$ cat src/rtl/zigbee_pkg.sv
// Shared constants for the 802.15.4 O-QPSK chip encoder.
// Chip words are stored c0-first: c0 is the MSB.
package zigbee_pkg;

  localparam int CHIPS_PER_SYM = 32;
  localparam logic [5:0] NBP_MIN = 6'd2;

  typedef enum logic {
    IDLE,
    SEND
  } tx_state_t;

  localparam logic [31:0] CHIP_TABLE [16] = '{
    32'hD9C3522E, 32'hED9C3522,
    32'h2ED9C352, 32'h22ED9C35,
    32'h522ED9C3, 32'h3522ED9C,
    32'hC3522ED9, 32'h9C3522ED,
    32'h8C96077B, 32'hB8C96077,
    32'h7B8C9607, 32'h77B8C960,
    32'h077B8C96, 32'h6077B8C9,
    32'h96077B8C, 32'hC96077B8
  };

  function automatic logic chip_bit(
    input logic [3:0] sym,
    input logic [4:0] idx
  );
    logic [31:0] w;
    w = CHIP_TABLE[sym];
    return w[5'(CHIPS_PER_SYM - 1) - idx];
  endfunction

  function automatic logic [5:0] nbp_sat(
    input logic [5:0] n
  );
    return (n < NBP_MIN) ? NBP_MIN : n;
  endfunction

endpackage

$ cat src/rtl/tx_chip_encoder_chip_timer.sv
// Samples-per-chip counter with terminal-count flag.
// Cleared on frame start, wraps on every chip boundary.
module chip_timer (
  input  logic       i_clk,
  input  logic       i_rst,
  input  logic       i_load,
  input  logic       i_en,
  input  logic [5:0] i_nbp,
  output logic       o_chip_end
);

  logic [5:0] smp_cnt;

  assign o_chip_end = (smp_cnt == i_nbp - 6'd1);

  always_ff @(posedge i_clk or negedge i_rst) begin
    if (!i_rst) begin
      smp_cnt <= '0;
    end else if (i_load) begin
      smp_cnt <= '0;
    end else if (i_en) begin
      smp_cnt <= o_chip_end ? '0 : smp_cnt + 6'd1;
    end
  end

endmodule

$ cat src/rtl/tx_chip_encoder.sv
// Byte -> 2 symbols -> 32-chip PN sequences, serialized as a
// phase stream holding each chip for nbp_q sample strobes.
module tx_chip_encoder
  import zigbee_pkg::*;
(
  input  logic       i_clk,
  input  logic       i_rst,
  input  logic       i_en_ech,
  input  logic [5:0] i_nb_P,
  input  logic [7:0] i_data,
  input  logic       i_valid,
  input  logic       i_last,
  output logic       o_ready,
  output logic       o_phase,
  output logic       o_flag,
  output logic       o_busy,
  output logic       o_underrun
);

  tx_state_t  state;
  logic       nib_sel;
  logic [4:0] chip_idx;
  logic [5:0] nbp_q;
  logic [7:0] byte_q;
  logic       last_q;

  logic       chip_end;
  logic       adv;
  logic       sym_end;
  logic       byte_end;
  logic       accept;
  logic       start;
  logic [3:0] cur_sym;
  logic [4:0] nxt_idx;

  assign adv      = (state == SEND) && i_en_ech && chip_end;
  assign sym_end  = (chip_idx == 5'd31);
  assign byte_end = adv && sym_end && nib_sel;
  assign o_ready  = (state == IDLE) || (byte_end && !last_q);
  assign accept   = i_valid && o_ready;
  assign start    = (state == IDLE) && i_valid;
  assign cur_sym  = nib_sel ? byte_q[7:4] : byte_q[3:0];
  assign nxt_idx  = chip_idx + 5'd1;

  chip_timer u_timer (
    .i_clk      (i_clk),
    .i_rst      (i_rst),
    .i_load     (start),
    .i_en       ((state == SEND) && i_en_ech),
    .i_nbp      (nbp_q),
    .o_chip_end (chip_end)
  );

  always_ff @(posedge i_clk or negedge i_rst) begin
    if (!i_rst) begin
      state      <= IDLE;
      nib_sel    <= 1'b0;
      chip_idx   <= '0;
      nbp_q      <= '0;
      byte_q     <= '0;
      last_q     <= 1'b0;
      o_phase    <= 1'b0;
      o_flag     <= 1'b0;
      o_busy     <= 1'b0;
      o_underrun <= 1'b0;
    end else begin
      o_flag     <= 1'b0;
      o_underrun <= 1'b0;
      unique case (state)
        IDLE: begin
          o_phase <= 1'b0;
          o_busy  <= 1'b0;
          if (i_valid) begin
            byte_q   <= i_data;
            last_q   <= i_last;
            nbp_q    <= nbp_sat(i_nb_P);
            nib_sel  <= 1'b0;
            chip_idx <= '0;
            o_phase  <= ~chip_bit(i_data[3:0], 5'd0);
            o_flag   <= 1'b1;
            o_busy   <= 1'b1;
            state    <= SEND;
          end
        end
        SEND: begin
          unique case (1'b1)
            adv && !sym_end: begin
              chip_idx <= nxt_idx;
              o_phase  <= ~chip_bit(cur_sym, nxt_idx);
              o_flag   <= 1'b1;
            end
            adv && sym_end && !nib_sel: begin
              nib_sel  <= 1'b1;
              chip_idx <= '0;
              o_phase  <= ~chip_bit(byte_q[7:4], 5'd0);
              o_flag   <= 1'b1;
            end
            byte_end && accept: begin
              // seamless continuation keeps the frame's nbp_q
              byte_q   <= i_data;
              last_q   <= i_last;
              nib_sel  <= 1'b0;
              chip_idx <= '0;
              o_phase  <= ~chip_bit(i_data[3:0], 5'd0);
              o_flag   <= 1'b1;
            end
            byte_end && !accept: begin
              state      <= IDLE;
              nib_sel    <= 1'b0;
              chip_idx   <= '0;
              o_phase    <= 1'b0;
              o_busy     <= 1'b0;
              o_underrun <= !last_q;
            end
            default: ;
          endcase
        end
        default: state <= IDLE;
      endcase
    end
  end

endmodule

$ cat config.mk
export PLATFORM = asap7
export DESIGN_NAME = tx_chip_encoder
export DESIGN_NICKNAME = d
export VERILOG_FILES = /design/src/rtl/zigbee_pkg.sv /design/src/rtl/tx_chip_encoder_chip_timer.sv /design/src/rtl/tx_chip_encoder.sv
export SDC_FILE = /design/constraint.sdc
export NUM_CORES = 1
export LEC_CHECK = 0
export BUFFER_PORTS_ARGS = -buffer_cell BUFx2_ASAP7_75t_R
export CAP_MARGIN = 10
export CORE_ASPECT_RATIO = 0.9
export CORE_UTILIZATION = 40
export CORNER = TC
export DETAILED_ROUTE_END_ITERATION = 10
export GPL_TIMING_DRIVEN = 0
export PLACE_DENSITY = 0.61
export SLEW_MARGIN = 25
export SYNTH_ARGS = -nofsm -noshare
export SYNTH_HDL_FRONTEND = slang
export SYNTH_SLANG_ARGS = --single-unit
export TNS_END_PERCENT = 30
$ cat constraint.sdc
# times in ps, capacitances in fF
create_clock -name i_clk -period 750 [get_ports i_clk]
set_clock_uncertainty 10 [all_clocks]
set_input_delay 187.5 -clock i_clk [delete_from_list [all_inputs] [get_ports i_clk]]
set_output_delay 187.5 -clock i_clk [all_outputs]
set_load 1 [all_outputs]
$ cat asap7_excerpts/config.mk
# Excerpt of asap7/config.mk
# The design's config.mk overrides what is set with ?=.
export DONT_USE_CELLS          = *x1p*_ASAP7* *xp*_ASAP7*
export DONT_USE_CELLS          += SDF* ICG*
export PLACE_DENSITY ?= 0.60
export MIN_ROUTING_LAYER       ?= M2
export MIN_CLK_ROUTING_LAYER   ?= M4
export MAX_ROUTING_LAYER       ?= M7
$ cat asap7_excerpts/tech.lef
# Excerpt of asap7/lef/asap7_tech_1x_201209.lef
LAYER M2
  TYPE ROUTING ;
  DIRECTION HORIZONTAL ;
  WIDTH 0.018 ;
  PITCH 0.045 0.036 ;
END M2
LAYER M3
  TYPE ROUTING ;
  DIRECTION VERTICAL ;
  PITCH 0.036 ;
  WIDTH 0.018 ;
END M3
LAYER M4
  TYPE ROUTING ;
  DIRECTION HORIZONTAL ;
  PITCH 0.048 ;
  WIDTH 0.024 ;
END M4
LAYER M5
  TYPE ROUTING ;
  DIRECTION VERTICAL ;
  PITCH 0.048 ;
  WIDTH 0.024 ;
END M5
LAYER M6
  TYPE ROUTING ;
  DIRECTION HORIZONTAL ;
  PITCH 0.064 ;
  WIDTH 0.032 ;
END M6
LAYER M7
  TYPE ROUTING ;
  DIRECTION VERTICAL ;
  PITCH 0.064 ;
  WIDTH 0.032 ;
  TYPE ROUTING ;
  DIRECTION VERTICAL ;
END M7
# Excerpt of asap7/lef/asap7sc7p5t_28_R_1x_220121a.lef
SITE asap7sc7p5t
  CLASS CORE ;
  SIZE 0.054 BY 0.270 ;
END asap7sc7p5t
$ cat asap7_excerpts/setRC.tcl
# Excerpt of asap7/setRC.tcl
# Resistance in kohm and capacitance in fF, per um of wire. Final timing uses extracted values instead.
set_layer_rc -layer M2 -resistance 4.62311E-02 -capacitance 1.84542E-01
set_layer_rc -layer M3 -resistance 3.63251E-02 -capacitance 1.53955E-01
set_layer_rc -layer M4 -resistance 2.03083E-02 -capacitance 1.89434E-01
set_layer_rc -layer M5 -resistance 1.93005E-02 -capacitance 1.71593E-01
set_layer_rc -layer M6 -resistance 1.18619E-02 -capacitance 1.76146E-01
set_layer_rc -layer M7 -resistance 1.25311E-02 -capacitance 1.47030E-01
set_wire_rc -signal -resistance 3.23151E-02 -capacitance 1.73323E-01
set_wire_rc -clock -resistance 5.13971E-02 -capacitance 1.44549E-01
$ cat asap7_excerpts/cells.lib
/* Parts of the Liberty data used for synthesis and timing (excerpt, values as in the source).
   Cells: for some kinds of gate, the type with the most instances after synthesis of the first run.
   It also covers part of the worst setup path after layout of the first run. Some of that path's
   arcs have their delay table, with only the index points near the path's slews and loads. Where
   several tables fit an arc's edges, the slowest sets its delay; tables that set no delay on this
   path are left out. Units and nominal conditions, the same in each file, are given once. Other
   cells, attributes and tables are omitted. */
/* asap7/lib/NLDM/asap7sc7p5t_AO_RVT_TT_nldm_211120.lib.gz */
library (asap7sc7p5t_AO_RVT_TT_nldm_211120) {
  delay_model : table_lookup;
  capacitive_load_unit (1,ff);
  leakage_power_unit : "1pW";
  time_unit : "1ps";
  voltage_unit : "1V";
  nom_temperature : 25;
  nom_voltage : 0.7;
  operating_conditions (PVT_0P7V_25C) {
    process : 1;
    temperature : 25;
    voltage : 0.7;
  }
  lu_table_template (delay_template_7x7_x1) {
    variable_1 : input_net_transition;
    variable_2 : total_output_net_capacitance;
  }
  cell (AO21x1_ASAP7_75t_R) {
    area : 0.08748;
    leakage_power () {
      value : 121.333;
    }
    pin (Y) {
      direction : output;
      function : "(A1 * A2) + (B)";
    }
    pin (A1) {
      direction : input;
      capacitance : 0.556025;
      rise_capacitance : 0.556025;
      fall_capacitance : 0.547479;
    }
    pin (A2) {
      direction : input;
      capacitance : 0.57002;
      rise_capacitance : 0.57002;
      fall_capacitance : 0.56961;
    }
    pin (B) {
      direction : input;
      capacitance : 0.570737;
      rise_capacitance : 0.56451;
      fall_capacitance : 0.570737;
    }
  }
  cell (AO221x1_ASAP7_75t_R) {
    area : 0.1458;
    pin (Y) {
      direction : output;
      function : "(A1 * A2) + (B1 * B2) + (C)";
      timing () {
        related_pin : "A2";
        timing_sense : positive_unate;
        timing_type : combinational;
        when : "(A1 * B1 * !B2 * !C)";
        cell_fall (delay_template_7x7_x1) {
          index_1 ("5, 10, 20");
          index_2 ("0.72, 1.44, 2.88");
          values ( \
            "29.4369, 33.0056, 38.9583", \
            "30.7324, 34.3262, 40.2662", \
            "32.96, 36.5586, 42.5101" \
          );
        }
      }
    }
    pin (A1) {
      direction : input;
      capacitance : 0.47191;
      rise_capacitance : 0.464921;
      fall_capacitance : 0.47191;
    }
    pin (A2) {
      direction : input;
      capacitance : 0.437606;
      rise_capacitance : 0.435392;
      fall_capacitance : 0.437606;
    }
    pin (B1) {
      direction : input;
      capacitance : 0.517836;
      rise_capacitance : 0.517645;
      fall_capacitance : 0.517836;
    }
    pin (B2) {
      direction : input;
      capacitance : 0.484954;
      rise_capacitance : 0.484954;
      fall_capacitance : 0.479405;
    }
    pin (C) {
      direction : input;
      capacitance : 0.481658;
      rise_capacitance : 0.475252;
      fall_capacitance : 0.481658;
    }
  }
}
/* asap7/lib/NLDM/asap7sc7p5t_INVBUF_RVT_TT_nldm_220122.lib.gz */
library (asap7sc7p5t_INVBUF_RVT_TT_nldm_211120) {
  lu_table_template (delay_template_7x7_x1) {
    variable_1 : input_net_transition;
    variable_2 : total_output_net_capacitance;
  }
  cell (BUFx6f_ASAP7_75t_R) {
    area : 0.1458;
    pin (Y) {
      direction : output;
      function : "A";
      timing () {
        related_pin : "A";
        timing_sense : positive_unate;
        timing_type : combinational;
        cell_fall (delay_template_7x7_x1) {
          index_1 ("10, 20");
          index_2 ("2.88, 5.76, 11.52");
          values ( \
            "17.6858, 19.9362, 23.7036", \
            "21.2604, 23.4789, 27.2467" \
          );
        }
      }
    }
    pin (A) {
      direction : input;
      capacitance : 1.20287;
      rise_capacitance : 1.20169;
      fall_capacitance : 1.20287;
    }
  }
  cell (INVx1_ASAP7_75t_R) {
    area : 0.04374;
    leakage_power () {
      value : 51.1588;
    }
    pin (Y) {
      direction : output;
      function : "!A";
    }
    pin (A) {
      direction : input;
      capacitance : 0.619928;
      rise_capacitance : 0.619928;
      fall_capacitance : 0.619647;
    }
  }
}
/* asap7/lib/NLDM/asap7sc7p5t_SEQ_RVT_TT_nldm_220123.lib */
library (asap7sc7p5t_SEQ_RVT_TT_nldm_220123) {
  cell (DFFASRHQNx1_ASAP7_75t_R) {
    area : 0.37908;
    leakage_power () {
      value : 288.555;
    }
    pin (QN) {
      direction : output;
      function : "IQN";
    }
    pin (CLK) {
      direction : input;
      capacitance : 0.462899;
      rise_capacitance : 0.462899;
      fall_capacitance : 0.461096;
    }
    pin (D) {
      direction : input;
      capacitance : 0.561679;
      rise_capacitance : 0.561679;
      fall_capacitance : 0.558755;
    }
    pin (RESETN) {
      direction : input;
      capacitance : 0.73979;
      rise_capacitance : 0.73979;
      fall_capacitance : 0.737324;
    }
    pin (SETN) {
      direction : input;
      capacitance : 1.07945;
      rise_capacitance : 1.07724;
      fall_capacitance : 1.07945;
    }
    ff (IQN,IQNN) {
      clear : "!SETN";
      clocked_on : "CLK";
      next_state : "!D";
      preset : "!RESETN";
    }
  }
}
/* asap7/lib/NLDM/asap7sc7p5t_SIMPLE_RVT_TT_nldm_211120.lib.gz */
library (asap7sc7p5t_SIMPLE_RVT_TT_nldm_211120) {
  lu_table_template (delay_template_7x7_x1) {
    variable_1 : input_net_transition;
    variable_2 : total_output_net_capacitance;
  }
  cell (AND2x4_ASAP7_75t_R) {
    area : 0.1458;
    pin (Y) {
      direction : output;
      function : "(A * B)";
      timing () {
        related_pin : "B";
        timing_sense : positive_unate;
        timing_type : combinational;
        cell_rise (delay_template_7x7_x1) {
          index_1 ("10, 20, 40");
          index_2 ("2.88, 5.76");
          values ( \
            "20.1789, 23.7591", \
            "23.3771, 26.9482", \
            "28.2726, 31.9331" \
          );
        }
      }
    }
    pin (A) {
      direction : input;
      capacitance : 1.02282;
      rise_capacitance : 1.02282;
      fall_capacitance : 1.00014;
    }
    pin (B) {
      direction : input;
      capacitance : 0.986417;
      rise_capacitance : 0.98545;
      fall_capacitance : 0.986417;
    }
  }
  cell (NAND2x1_ASAP7_75t_R) {
    area : 0.08748;
    leakage_power () {
      value : 91.2355;
    }
    pin (Y) {
      direction : output;
      function : "(!A) + (!B)";
    }
    pin (A) {
      direction : input;
      capacitance : 0.990183;
      rise_capacitance : 0.990183;
      fall_capacitance : 0.953971;
    }
    pin (B) {
      direction : input;
      capacitance : 0.990331;
      rise_capacitance : 0.988843;
      fall_capacitance : 0.990331;
    }
  }
  cell (NOR2x2_ASAP7_75t_R) {
    area : 0.1458;
    pin (Y) {
      direction : output;
      function : "(!A * !B)";
      timing () {
        related_pin : "A";
        timing_sense : negative_unate;
        timing_type : combinational;
        cell_rise (delay_template_7x7_x1) {
          index_1 ("10, 20");
          index_2 ("2.88, 5.76");
          values ( \
            "13.8412, 19.5567", \
            "16.5588, 22.3175" \
          );
        }
      }
    }
    pin (A) {
      direction : input;
      capacitance : 1.93079;
      rise_capacitance : 1.86264;
      fall_capacitance : 1.93079;
    }
    pin (B) {
      direction : input;
      capacitance : 2.05083;
      rise_capacitance : 2.05083;
      fall_capacitance : 2.04352;
    }
  }
  cell (OR3x1_ASAP7_75t_R) {
    area : 0.08748;
    pin (Y) {
      direction : output;
      function : "(A) + (B) + (C)";
      timing () {
        related_pin : "C";
        timing_sense : positive_unate;
        timing_type : combinational;
        cell_fall (delay_template_7x7_x1) {
          index_1 ("10, 20, 40");
          index_2 ("0.72, 1.44, 2.88");
          values ( \
            "29.074, 32.6708, 38.621", \
            "31.1625, 34.7543, 40.6799", \
            "34.8504, 38.4776, 44.4442" \
          );
        }
      }
    }
    pin (A) {
      direction : input;
      capacitance : 0.591509;
      rise_capacitance : 0.591509;
      fall_capacitance : 0.589412;
    }
    pin (B) {
      direction : input;
      capacitance : 0.553062;
      rise_capacitance : 0.541743;
      fall_capacitance : 0.553062;
    }
    pin (C) {
      direction : input;
      capacitance : 0.553348;
      rise_capacitance : 0.540973;
      fall_capacitance : 0.553348;
    }
  }
  cell (XNOR2x1_ASAP7_75t_R) {
    area : 0.17496;
    pin (Y) {
      direction : output;
      function : "(A * B) + (!A * !B)";
      timing () {
        related_pin : "B";
        timing_sense : negative_unate;
        timing_type : combinational;
        when : "!A";
        cell_fall (delay_template_7x7_x1) {
          index_1 ("20, 40");
          index_2 ("0.72, 1.44");
          values ( \
            "11.3575, 13.8467", \
            "14.12, 17.0652" \
          );
        }
      }
    }
    pin (A) {
      direction : input;
      capacitance : 1.51956;
      rise_capacitance : 1.48636;
      fall_capacitance : 1.51956;
    }
    pin (B) {
      direction : input;
      capacitance : 1.51635;
      rise_capacitance : 1.50544;
      fall_capacitance : 1.51635;
    }
  }
}
Use of the excerpt's cells after synthesis of the first run
cells by type
  cell                           count  total area (um^2)
  AO21x1                         33     2.887
  DFFASRHQNx1                    32     12.131
  NAND2x1                        23     2.012
  INVx1                          22     0.962
  OR3x1                          17     1.487
  XNOR2x1                        4      0.700
  AO221x1                        4      0.583
  BUFx6f                         3      0.437
  AND2x4                         1      0.146
  NOR2x2                         1      0.146
  types not in the excerpt (30)  167    17.481
  all cells                      307    38.972

Slew, load and delay along the final worst setup path of the first run
With extracted wires. A load is pins plus wire; the timer also models wire resistance, so a delay can differ from the table's value at that load.

start of the path
  path type = register to output
  launch clock arrival = 51.3 ps

arcs
  cell         pins       transitions   input wire delay (ps)  input transition (ps)  output load (fF)  arc delay (ps)  output arrival (ps)
  DFFASRHQNx1  CLK -> QN  rise -> rise  0.0                    30.9                   4.83              82.2            133.4
  AND4x2       B -> Y     rise -> rise  0.8                    58.4                   3.55              52.3            186.5
  XNOR2x1      B -> Y     rise -> fall  0.3                    27.3                   0.59              11.9            198.7
  OR3x1        C -> Y     fall -> fall  0.0                    12.4                   0.71              29.5            228.2
  AO221x1      A2 -> Y    fall -> fall  0.1                    12.4                   1.43              34.7            263.0
  BUFx6f       A -> Y     fall -> fall  0.1                    17.1                   7.35              23.1            286.2
  NOR2x2       A -> Y     fall -> rise  1.2                    14.3                   5.47              19.8            307.2
  AND2x4       B -> Y     rise -> rise  1.2                    33.2                   3.66              27.5            335.8
  AO21x1       A1 -> Y    rise -> rise  0.4                    14.0                   1.20              20.9            357.1
  BUFx2        A -> Y     rise -> rise  0.1                    15.1                   1.15              19.9            377.1

at the end point
  data arrival time = 377.3 ps
  data required time = 552.5 ps
  setup slack = 175.2 ps

==> results.tsv, run 1 <==
metric	value	unit
maximum number of pins on one net before global-route repair	33	
CP max-delay cell	DFFASRHQNx1	
setup violators final	0	
Overall Global Routing Usage	0.0714	
Slew @ Worst Pin	140	ps
syn avg cell area	0.127	um^2
Synth area leaders	DFFASRHQNx1, AO21x1, NAND2x1, AND2x2, NOR2x1	
Initial Util	0.409	
CP required	553	ps
Max VDD drop	0.00206	V
Synth Cell Area	39.0	um^2
setup TNS	0	ps
clock latency on the worst-skew pair	52	ps
Post-Layout Cell Count	437	
post-synthesis cell count	307	
Reg area	12.1	um^2
Vias per Instance	6.86	
CP arrival	377	ps
synth unique cells	40	
WL final	798	um
total setup buffers inserted after CTS	0	
gp weighted congestion	0.552	
max-cap viol count	0	
Multi-input gate area	23.8	um^2
PD cells	6800	mW/mm^2
drt first pass iters	3	
M3 WL	396	um
CP Launch Point	nbp_q[1]$_DFFE_PN0P_	
CTS resizes	0	
WL M4	61	um
Worst setup SP type	register	
Finished Cell Area	44.9	um^2
hold_buf cts	0	
Synth top area share	0.311	
top cells by count, synth	AO21x1, DFFASRHQNx1, NAND2x1	
FF+latch count, synth	32	
wl on M2	322	um
Placeable Area	95.2	um^2
Yosys warning count	1	
Worst Path Max Fanout	8	
final worst slack	175	ps
H-tree depth	2	
Detail Placement HPWL	591	um
Die Ht	11.4	um
Pwr Total	305	uW
1st-iter DRT viols	60	
layout cell share with drive strength beyond 1	0.328	
first-pass GRT wire length	1300	um
dpl cell area	44.0	um^2
Fin Hold WS	62.0	ps
top-count cell post-synth	AO21x1	
die area	141	um^2
RSZ-0062 raised after global routing	false	
CP Class	register to output pin	
die width	12.4	um
Top Ports	24	
Clock transition at path regs	31	ps
Buf+Inv Stages, Crit Path	2	
clock buffer depth	2	
Worst path max stage delay	82	ps
r2r startpoint	nib_sel$_DFFE_PN0P_	
CTS tree	built	
area leader, netlist	DFFASRHQNx1	
Layout fillers	527	
Vias	3000	
worst relative slew slack	0.562	
CP top delay family	simple AND/OR/NAND/NOR gates	
total congestion overflow	0	
fin crit period	575	ps
final core utilization	0.472	
crit share post-route	0.766	
# placed instances	429	
drt wl/cell	1.83	um
worst hold path type	register to register	
worst slack at placement	228	ps
f_max	1740	MHz
leak pwr	33.4	nW
status	finished clean	
# port buffers	23	
CTS Sinks	32	
# DRC	0	
worst-path cell chain	AND4x2 > XNOR2x1 > OR3x1 > AO221x1 > BUFx6f > NOR2x2 > AND2x4 > AO21x1 > BUFx2	
crit end category	output pin	
top layer in use	M5	
FFs w/ async S/R, synth	1.00	
Primary FF master, synth	DFFASRHQNx1	
CTS root buffer	BUFx2	
vias in the first global route	2773	
Final nets	387	
Hold Crit Start	nbp_q[1]$_DFFE_PN0P_	
Antenna Nets Post-Route	0	
register area share after synthesis	0.311	
Slew Viols, Final	0	
area delta synth->final	15.3	%
num rows	34	
ant diodes	0	
final hold violations	0	
CTS Buf Count	5	
power breakdown:
part | total [mW] | switching (mW) | internal [mW]
Clock | 0.0401 | 0.0177 | 0.0223
Combinational | 0.188 | 0.0918 | 0.0961
Sequential | 0.0775 | 0.0154 | 0.0621
Total | 0.305 | 0.125 | 0.180
worst reg2reg max path, delay by kind of cell (launching register included):
kind                   cells  stage delay, ps
flip-flops                 1              59
buffers and inverters      4             112
XOR/XNOR                   1              35
AND/OR/NAND/NOR            1              49
AO/OA/AOI/OAI              5             137
placed cells by master, fill, tap and decap left out, drive strengths merged, types with 3 or more instances in the layout:
master,instances
AND2,22
AND3,11
AND4,13
AO21,35
AO221,4
AO32,3
AOI21,4
BUF,52
DFFASRHQN,32
INV,24
MAJ,4
NAND2,24
NOR2,20
OA21,10
OA211,9
OAI21,10
OR2,5
OR3,17
OR4,11
TIEHI,32
XNOR2,9
XOR2,5
sequential cells by signal, summed over array words and instances (netlist names), 5 cells and up:
name             flops
byte_q               8
u_timer.smp_cnt      6
chip_idx             5
nbp_q                6
cells by family after synthesis:
family | count (synthesis) | synth area share
xor+xnor | 14 | 0.0591
other cells | 1 | 0.00112
compound gates | 81 | 0.224
fa+ha+maj | 4 | 0.0135
simple gates | 130 | 0.315
buf+inv | 45 | 0.0759
flops | 32 | 0.311
metal layers:
| layer | vias up | global-route usage |
|---|---|---|
| M1 | 1165 | - |
| M2 | 1660 | 0.165 |
| M3 | 156 | 0.146 |
| M4 | 19 | 0.0198 |
| M5 | 0 | 0.0154 |
| M6 | 0 | 0 |
| M7 | - | 0 |
worst paths after layout:
kind                            slack [ps]  cells after the start                        endpoint
worst min register to register          62                      1            nbp_q[1]$_DFFE_PN0P_
worst max register to register         332                     11             o_phase$_DFFE_PN0P_
max in group asynchronous              553                      1  u_timer.smp_cnt[3]$_DFFE_PN0P_
min in group asynchronous              144                      1           byte_q[7]$_DFFE_PN0P_
worst min-delay path                    62                      1            nbp_q[1]$_DFFE_PN0P_
worst max-delay path                   175                      9                         o_ready
cell type report:
class | count | share of cell area
buffer | 21 | 0.0419
clock buffer | 8 | 0.0211
inverter | 24 | 0.0240
multi-input combinational | 229 | 0.530
sequential | 32 | 0.270
tap | 68 | 0.0441
tie | 32 | 0.0311
timing repair buffer | 23 | 0.0373
(Power assumes the default switching activity.)
==> inputs of run 2 (changes only) <==
- PLACE_DENSITY: 0.61 -> 0.63
- clock period: 750 -> 485 ps (I/O delays scaled with it)
==> results.tsv, run 2 (same netlist as run 1, synthesis figures left out) <==
metric	value	unit	change
status	finished clean		
Pwr Total	461	uW	+51%
worst-path cell chain	AND4x2 > XNOR2x1 > OR3x1 > AO221x2 > NOR2x2 > AND2x4 > AO21x1 > BUFx3		
worst relative slew slack	0.534		-0.0283
crit end category	output pin		
clock buffer depth	2		unchanged
sequential power share	0.255		about the same
die area	141	um^2	unchanged
biggest regs	byte_q: 8 flops, nbp_q: 6 flops, u_timer.smp_cnt: 6 flops		
gp weighted congestion	0.598		+8.5%
Detail Placement HPWL	580	um	-1.8%
Final nets	395		+2.1%
commonest non-fill, non-tap cell in the layout	BUFx2		
CP top delay family	simple AND/OR/NAND/NOR gates		
Slew Viols, Final	0		unchanged
drt wl/cell	1.77	um	-2.8%
final worst slack	9.28	ps	-166 ps
area delta synth->final	16.1	%	
ant diodes	0		unchanged
# port buffers	23		unchanged
crit share post-route	0.981		
Worst Path Max Fanout	5		-3
final hold violations	0		unchanged
Die Ht	11.4	um	unchanged
CP arrival	344	ps	-33 ps
Layout fillers	550		+4.4%
Worst path max stage delay	77	ps	-6 ps
WL final	788	um	-1.3%
Placeable Area	95.2	um^2	unchanged
Finished Cell Area	45.2	um^2	+0.68%
drt first pass iters	4		+1
CTS Sinks	32		unchanged
Worst setup SP type	register		
die width	12.4	um	unchanged
CTS tree	built		
leak pwr	33.9	nW	+1.7%
Buf+Inv Stages, Crit Path	1		-1
Switching Fraction	0.416		+0.00665
Top reg by flops	byte_q		
CTS Buf Count	5		unchanged
1st-iter DRT viols	78		+30%
max reg flops	8		unchanged
Initial Util	0.409		unchanged
Comb power frac	0.644		+0.029
maximum number of pins on one net before global-route repair	33		unchanged
vias in the first global route	2743		-1.1%
Antenna Nets Post-Route	0		unchanged
Int Pwr	269	uW	+49%
worst slack at placement	38.1	ps	-190 ps
Overall Global Routing Usage	0.0715		about the same
clock latency on the worst-skew pair	51	ps	about the same
Vias	3033		+1.1%
hold_buf cts	0		unchanged
Top Ports	24		unchanged
CP Class	register to output pin		
fin crit period	476	ps	
Net Sw Power	192	uW	+53%
Clock transition at path regs	32	ps	about the same
M2 GRT Util	0.177		+0.0128
RSZ-0062 raised after global routing	false		
CTS root buffer	BUFx2		
dpl cell area	44.0	um^2	unchanged
first-pass GRT wire length	1310	um	+0.54%
flop-to-flop setup slack	64	ps	-268 ps
total congestion overflow	0		unchanged
setup TNS	0	ps	unchanged
f_max	2100	MHz	
CP required	354	ps	-199 ps
most frequent cells in the layout	BUFx2, AO21x1, DFFASRHQNx1, TIEHIx1, NAND2x1		
H-tree depth	2		unchanged
setup violators final	0		unchanged
worst hold path type	register to register		
Slew @ Worst Pin	149	ps	+9.04 ps
CP max-delay cell	DFFASRHQNx1		
max-cap viol count	0		unchanged
busiest grt layer	M2		
Max VDD drop	0.00295	V	+43%
GR M3 Demand/Resource	0.138		-0.00804
# DRC	0		unchanged
Global Route M4 Usage	0.0192		-0.000574
layout cell share with drive strength beyond 1	0.343		+0.0152
num rows	34		unchanged
clock group share of total power	0.102		-0.029
Vias per Instance	6.83		-0.49%
PD cells	10200	mW/mm^2	+50%
[run 2: what timing repair did]
| item | CTS | global route |
|---|---|---|
| setup buffers | 7 | 3 |
| pin swaps | 1 | 4 |
| hold endpoints to repair | 0 | 0 |
| gates resized for setup | 0 | 2 |
| endpoints found under the setup margin | 1 | 1 |
[run 2: stage by stage]
step	utilization	cells	hold WS (ps)
4_1_cts	0.475	443	62.8
2_1_floorplan	-	338	57.5
5_1_grt	0.475	444	64.7
3_3_place_gp	0.462	429	62.9
6_report	0.475	444	62.3
3_5_place_dp	0.462	429	63.1
[run 2: final timing paths]
kind	start	end	cells after the start
setup / recovery	nbp_q[1]$_DFFE_PN0P_	o_ready	8
hold / removal	last_q$_DFFE_PN0P_	last_q$_DFFE_PN0P_	2
setup reg to reg	nbp_q[1]$_DFFE_PN0P_	o_phase$_DFFE_PN0P_	12
hold reg to reg	last_q$_DFFE_PN0P_	last_q$_DFFE_PN0P_	2
max in group asynchronous	i_rst	o_phase$_DFFE_PN0P_	1
min in group asynchronous	i_rst	nbp_q[1]$_DFFE_PN0P_	1
[run 2: layout make-up]
| type | count | area [um^2] | share of cell area |
|---|---|---|---|
| buffer | 19 | 1.59 | 0.0351 |
| clock buffer | 7 | 0.642 | 0.0142 |
| inverter | 24 | 1.08 | 0.0238 |
| multi-input combinational | 229 | 23.9 | 0.527 |
| sequential | 32 | 12.1 | 0.268 |
| tap | 68 | 1.98 | 0.0438 |
| tie | 32 | 1.40 | 0.0309 |
| timing repair buffer | 33 | 2.57 | 0.0567 |
[run 2: worst min-delay path: cells and delay by family, from the launching register on]
family          cells  cell delay, ps
buf+inv             1               9
compound gates      1              20
flops               1              62
[run 2: metal layers]
layer,wire length [um],vias to the layer above,part of all wire
M1,-,1180,-
M5,13,0,0.016
M2,319,1644,0.40
M3,381,183,0.48
M4,74,26,0.094
M7,0,-,0
M6,0,0,0
[run 2: power groups by stage]
stage	Sequential [mW]	Combinational (mW)	Clock, mW
final	0.117	0.297	0.0469
after global routing	0.119	0.310	0.0498
after CTS	0.118	0.298	0.0478
after detailed placement	0.122	0.288	0
after global placement	0.122	0.287	0
after floorplan	0.119	0.256	0
==> inputs of run 3 (changes only) <==
- CELL_PAD_IN_SITES_DETAIL_PLACEMENT: unset -> 2
- CELL_PAD_IN_SITES_GLOBAL_PLACEMENT: unset -> 2
- CORE_UTILIZATION: 40 -> 36
- PLACE_DENSITY: 0.63 -> 0.8
==> results.tsv, run 3 (same netlist as run 1, synthesis figures left out) <==
metric	value	unit	change
Net Sw Power	196	uW	+2.2%
fin crit period	481	ps	+5.00 ps
clock latency on the worst-skew pair	54	ps	+3 ps
worst hold path type	register to register		
final worst slack	4.27	ps	-5.00 ps
biggest regs	byte_q: 8 flops, nbp_q: 6 flops, u_timer.smp_cnt: 6 flops		
layout cell share with drive strength beyond 1	0.337		-0.00619
1st-iter DRT viols	60		-23%
Fin Hold WS	64.2	ps	+1.84 ps
Antenna Nets Post-Route	0		unchanged
# DRC	0		unchanged
leak pwr	34.0	nW	+0.29%
Placeable Area	106	um^2	+11%
worst slack at placement	34.1	ps	-4.04 ps
Switching Fraction	0.411		-0.00444
num rows	36		+5.9%
die width	13.0	um	+4.5%
CP arrival	349	ps	+5 ps
WL M4	60	um	-19%
maximum number of pins on one net before global-route repair	33		unchanged
clock group share of total power	0.123		+0.021
Slew @ Worst Pin	153	ps	+4.10 ps
WL final	918	um	+16%
Int Pwr	280	uW	+4.1%
Initial Util	0.368		-0.0419
final core utilization	0.429		-0.0467
first-pass GRT wire length	1490	um	+14%
Final nets	393		-0.51%
CP top delay family	simple AND/OR/NAND/NOR gates		
CP Class	register to output pin		
CP max-delay cell	DFFASRHQNx1		
Worst setup SP type	register		
Overall Global Routing Usage	0.0762		+0.00474
clock buffer depth	2		unchanged
CTS Sinks	32		unchanged
worst relative slew slack	0.521		-0.0128
CP Launch Point	nbp_q[2]$_DFFE_PN0P_		
Worst Path Max Fanout	6		+1
crit end category	output pin		
M3 WL	470	um	+23%
most frequent cells in the layout	BUFx2, AO21x1, DFFASRHQNx1, TIEHIx1, NAND2x1		
Finished Cell Area	45.4	um^2	+0.45%
wl on M2	369	um	+16%
worst-path cell chain	BUFx6f > AND4x2 > XNOR2x1 > OR3x1 > AO221x1 > NOR2x2 > AND2x4 > AO21x1 > BUFx3		
setup violators final	0		unchanged
H-tree depth	2		unchanged
r2r startpoint	nib_sel$_DFFE_PN0P_		
area delta synth->final	16.6	%	
total congestion overflow	0		unchanged
PD cells	10500	mW/mm^2	+2.8%
Slew Viols, Final	0		unchanged
# placed instances	433		+0.93%
crit share post-route	0.991		+0.0103
Die Ht	11.9	um	+4.5%
final hold violations	0		unchanged
max reg flops	8		unchanged
Detail Placement HPWL	690	um	+19%
f_max	2080	MHz	-1.0%
die area	154	um^2	+9.2%
Top Ports	24		unchanged
drt wl/cell	2.06	um	+16%
CTS Buf Count	5		unchanged
Hold Crit Start	last_q$_DFFE_PN0P_		
Max VDD drop	0.00257	V	-13%
Buf+Inv Stages, Crit Path	2		+1
Post-Layout Cell Count	446		+0.45%
drt first pass iters	4		unchanged
Top reg by flops	byte_q		
dpl cell area	44.1	um^2	+0.27%
gp weighted congestion	0.564		-5.8%
Worst path max stage delay	61	ps	-16 ps
Comb power frac	0.627		-0.017
sequential power share	0.250		-0.005
CTS tree	built		
vias in the first global route	3029		+10%
status	finished clean		
CP required	354	ps	about the same
Vias	3032		-0.033%
max-cap viol count	0		unchanged
CTS root buffer	BUFx4		
ant diodes	0		unchanged
RSZ-0062 raised after global routing	true		
Clock transition at path regs	21	ps	-11 ps
Vias per Instance	6.80		-0.48%
# port buffers	23		unchanged
[run 3: changes by cell type in the layout (fill, tap and decap cells not counted)]
| cell | delta |
|---|---|
| BUFx2 | -6 |
| BUFx4 | +5 |
| BUFx3 | -3 |
| BUFx8 | +2 |
| AO221x1 | +1 |
| AO221x2 | -1 |
| BUFx10 | -1 |
| BUFx6f | +1 |
[run 3: routing by layer]
| metal | GRT usage | share of wire |
|---|---|---|
| M7 | 0 | 0 |
| M6 | 0 | 0 |
| M3 | 0.163 | 0.51 |
| M2 | 0.177 | 0.40 |
| M4 | 0.0160 | 0.065 |
| M5 | 0.0128 | 0.020 |
[run 3: cell type report]
type                            instances  area (um^2)
Clock buffer                            7        0.860
Timing Repair Buffer                   30         2.30
Tie cell                               32         1.40
Multi-Input combinational cell        229         23.8
Buffer                                 20         1.74
Fill cell                             708         60.6
Inverter                               24         1.08
Sequential cell                        32         12.1
Tap cell                               72         2.10
[run 3: repair_timing]
item	CTS	global route
setup endpoints to repair	1	1
pin swaps	7	4
hold buffers	0	0
setup buffers	4	3
resized for setup	1	0
[run 3: worst register-to-register path: stages (launching register included)]
cell         delay, ps
DFFASRHQNx1         56
BUFx3               27
INVx2               23
AO21x1              28
BUFx3               31
XNOR2x1             33
BUFx3               32
OA211x2             41
OR5x1               48
AOI211x1            20
OA211x2             32
AO21x1              19
[run 3: worst paths after layout]
kind	cells after the start	slack (ps)	endpoint
max in group asynchronous	1	352	u_timer.smp_cnt[2]$_DFFE_PN0P_
min in group asynchronous	1	76	last_q$_DFFE_PN0P_
hold reg to reg	2	64	last_q$_DFFE_PN0P_
setup / recovery	9	4	o_ready
setup reg to reg	11	70	o_phase$_DFFE_PN0P_
hold / removal	2	64	last_q$_DFFE_PN0P_
[run 3: through the flow]
step / power (mW) / TNS (ps)
after floorplan: 0.375 / 0
after global placement: 0.411 / 0
after detailed placement: 0.415 / 0
after CTS: 0.476 / -5.81
after global routing: 0.496 / -9.89
final: 0.476 / 0
[run 3: power by group through the flow]
stage	Sequential (mW)	Combinational [mW]	Clock, mW
floorplan	0.119	0.256	0
global placement	0.122	0.289	0
detailed placement	0.123	0.292	0
CTS	0.119	0.297	0.0598
global route	0.121	0.313	0.0628
finish	0.119	0.299	0.0587
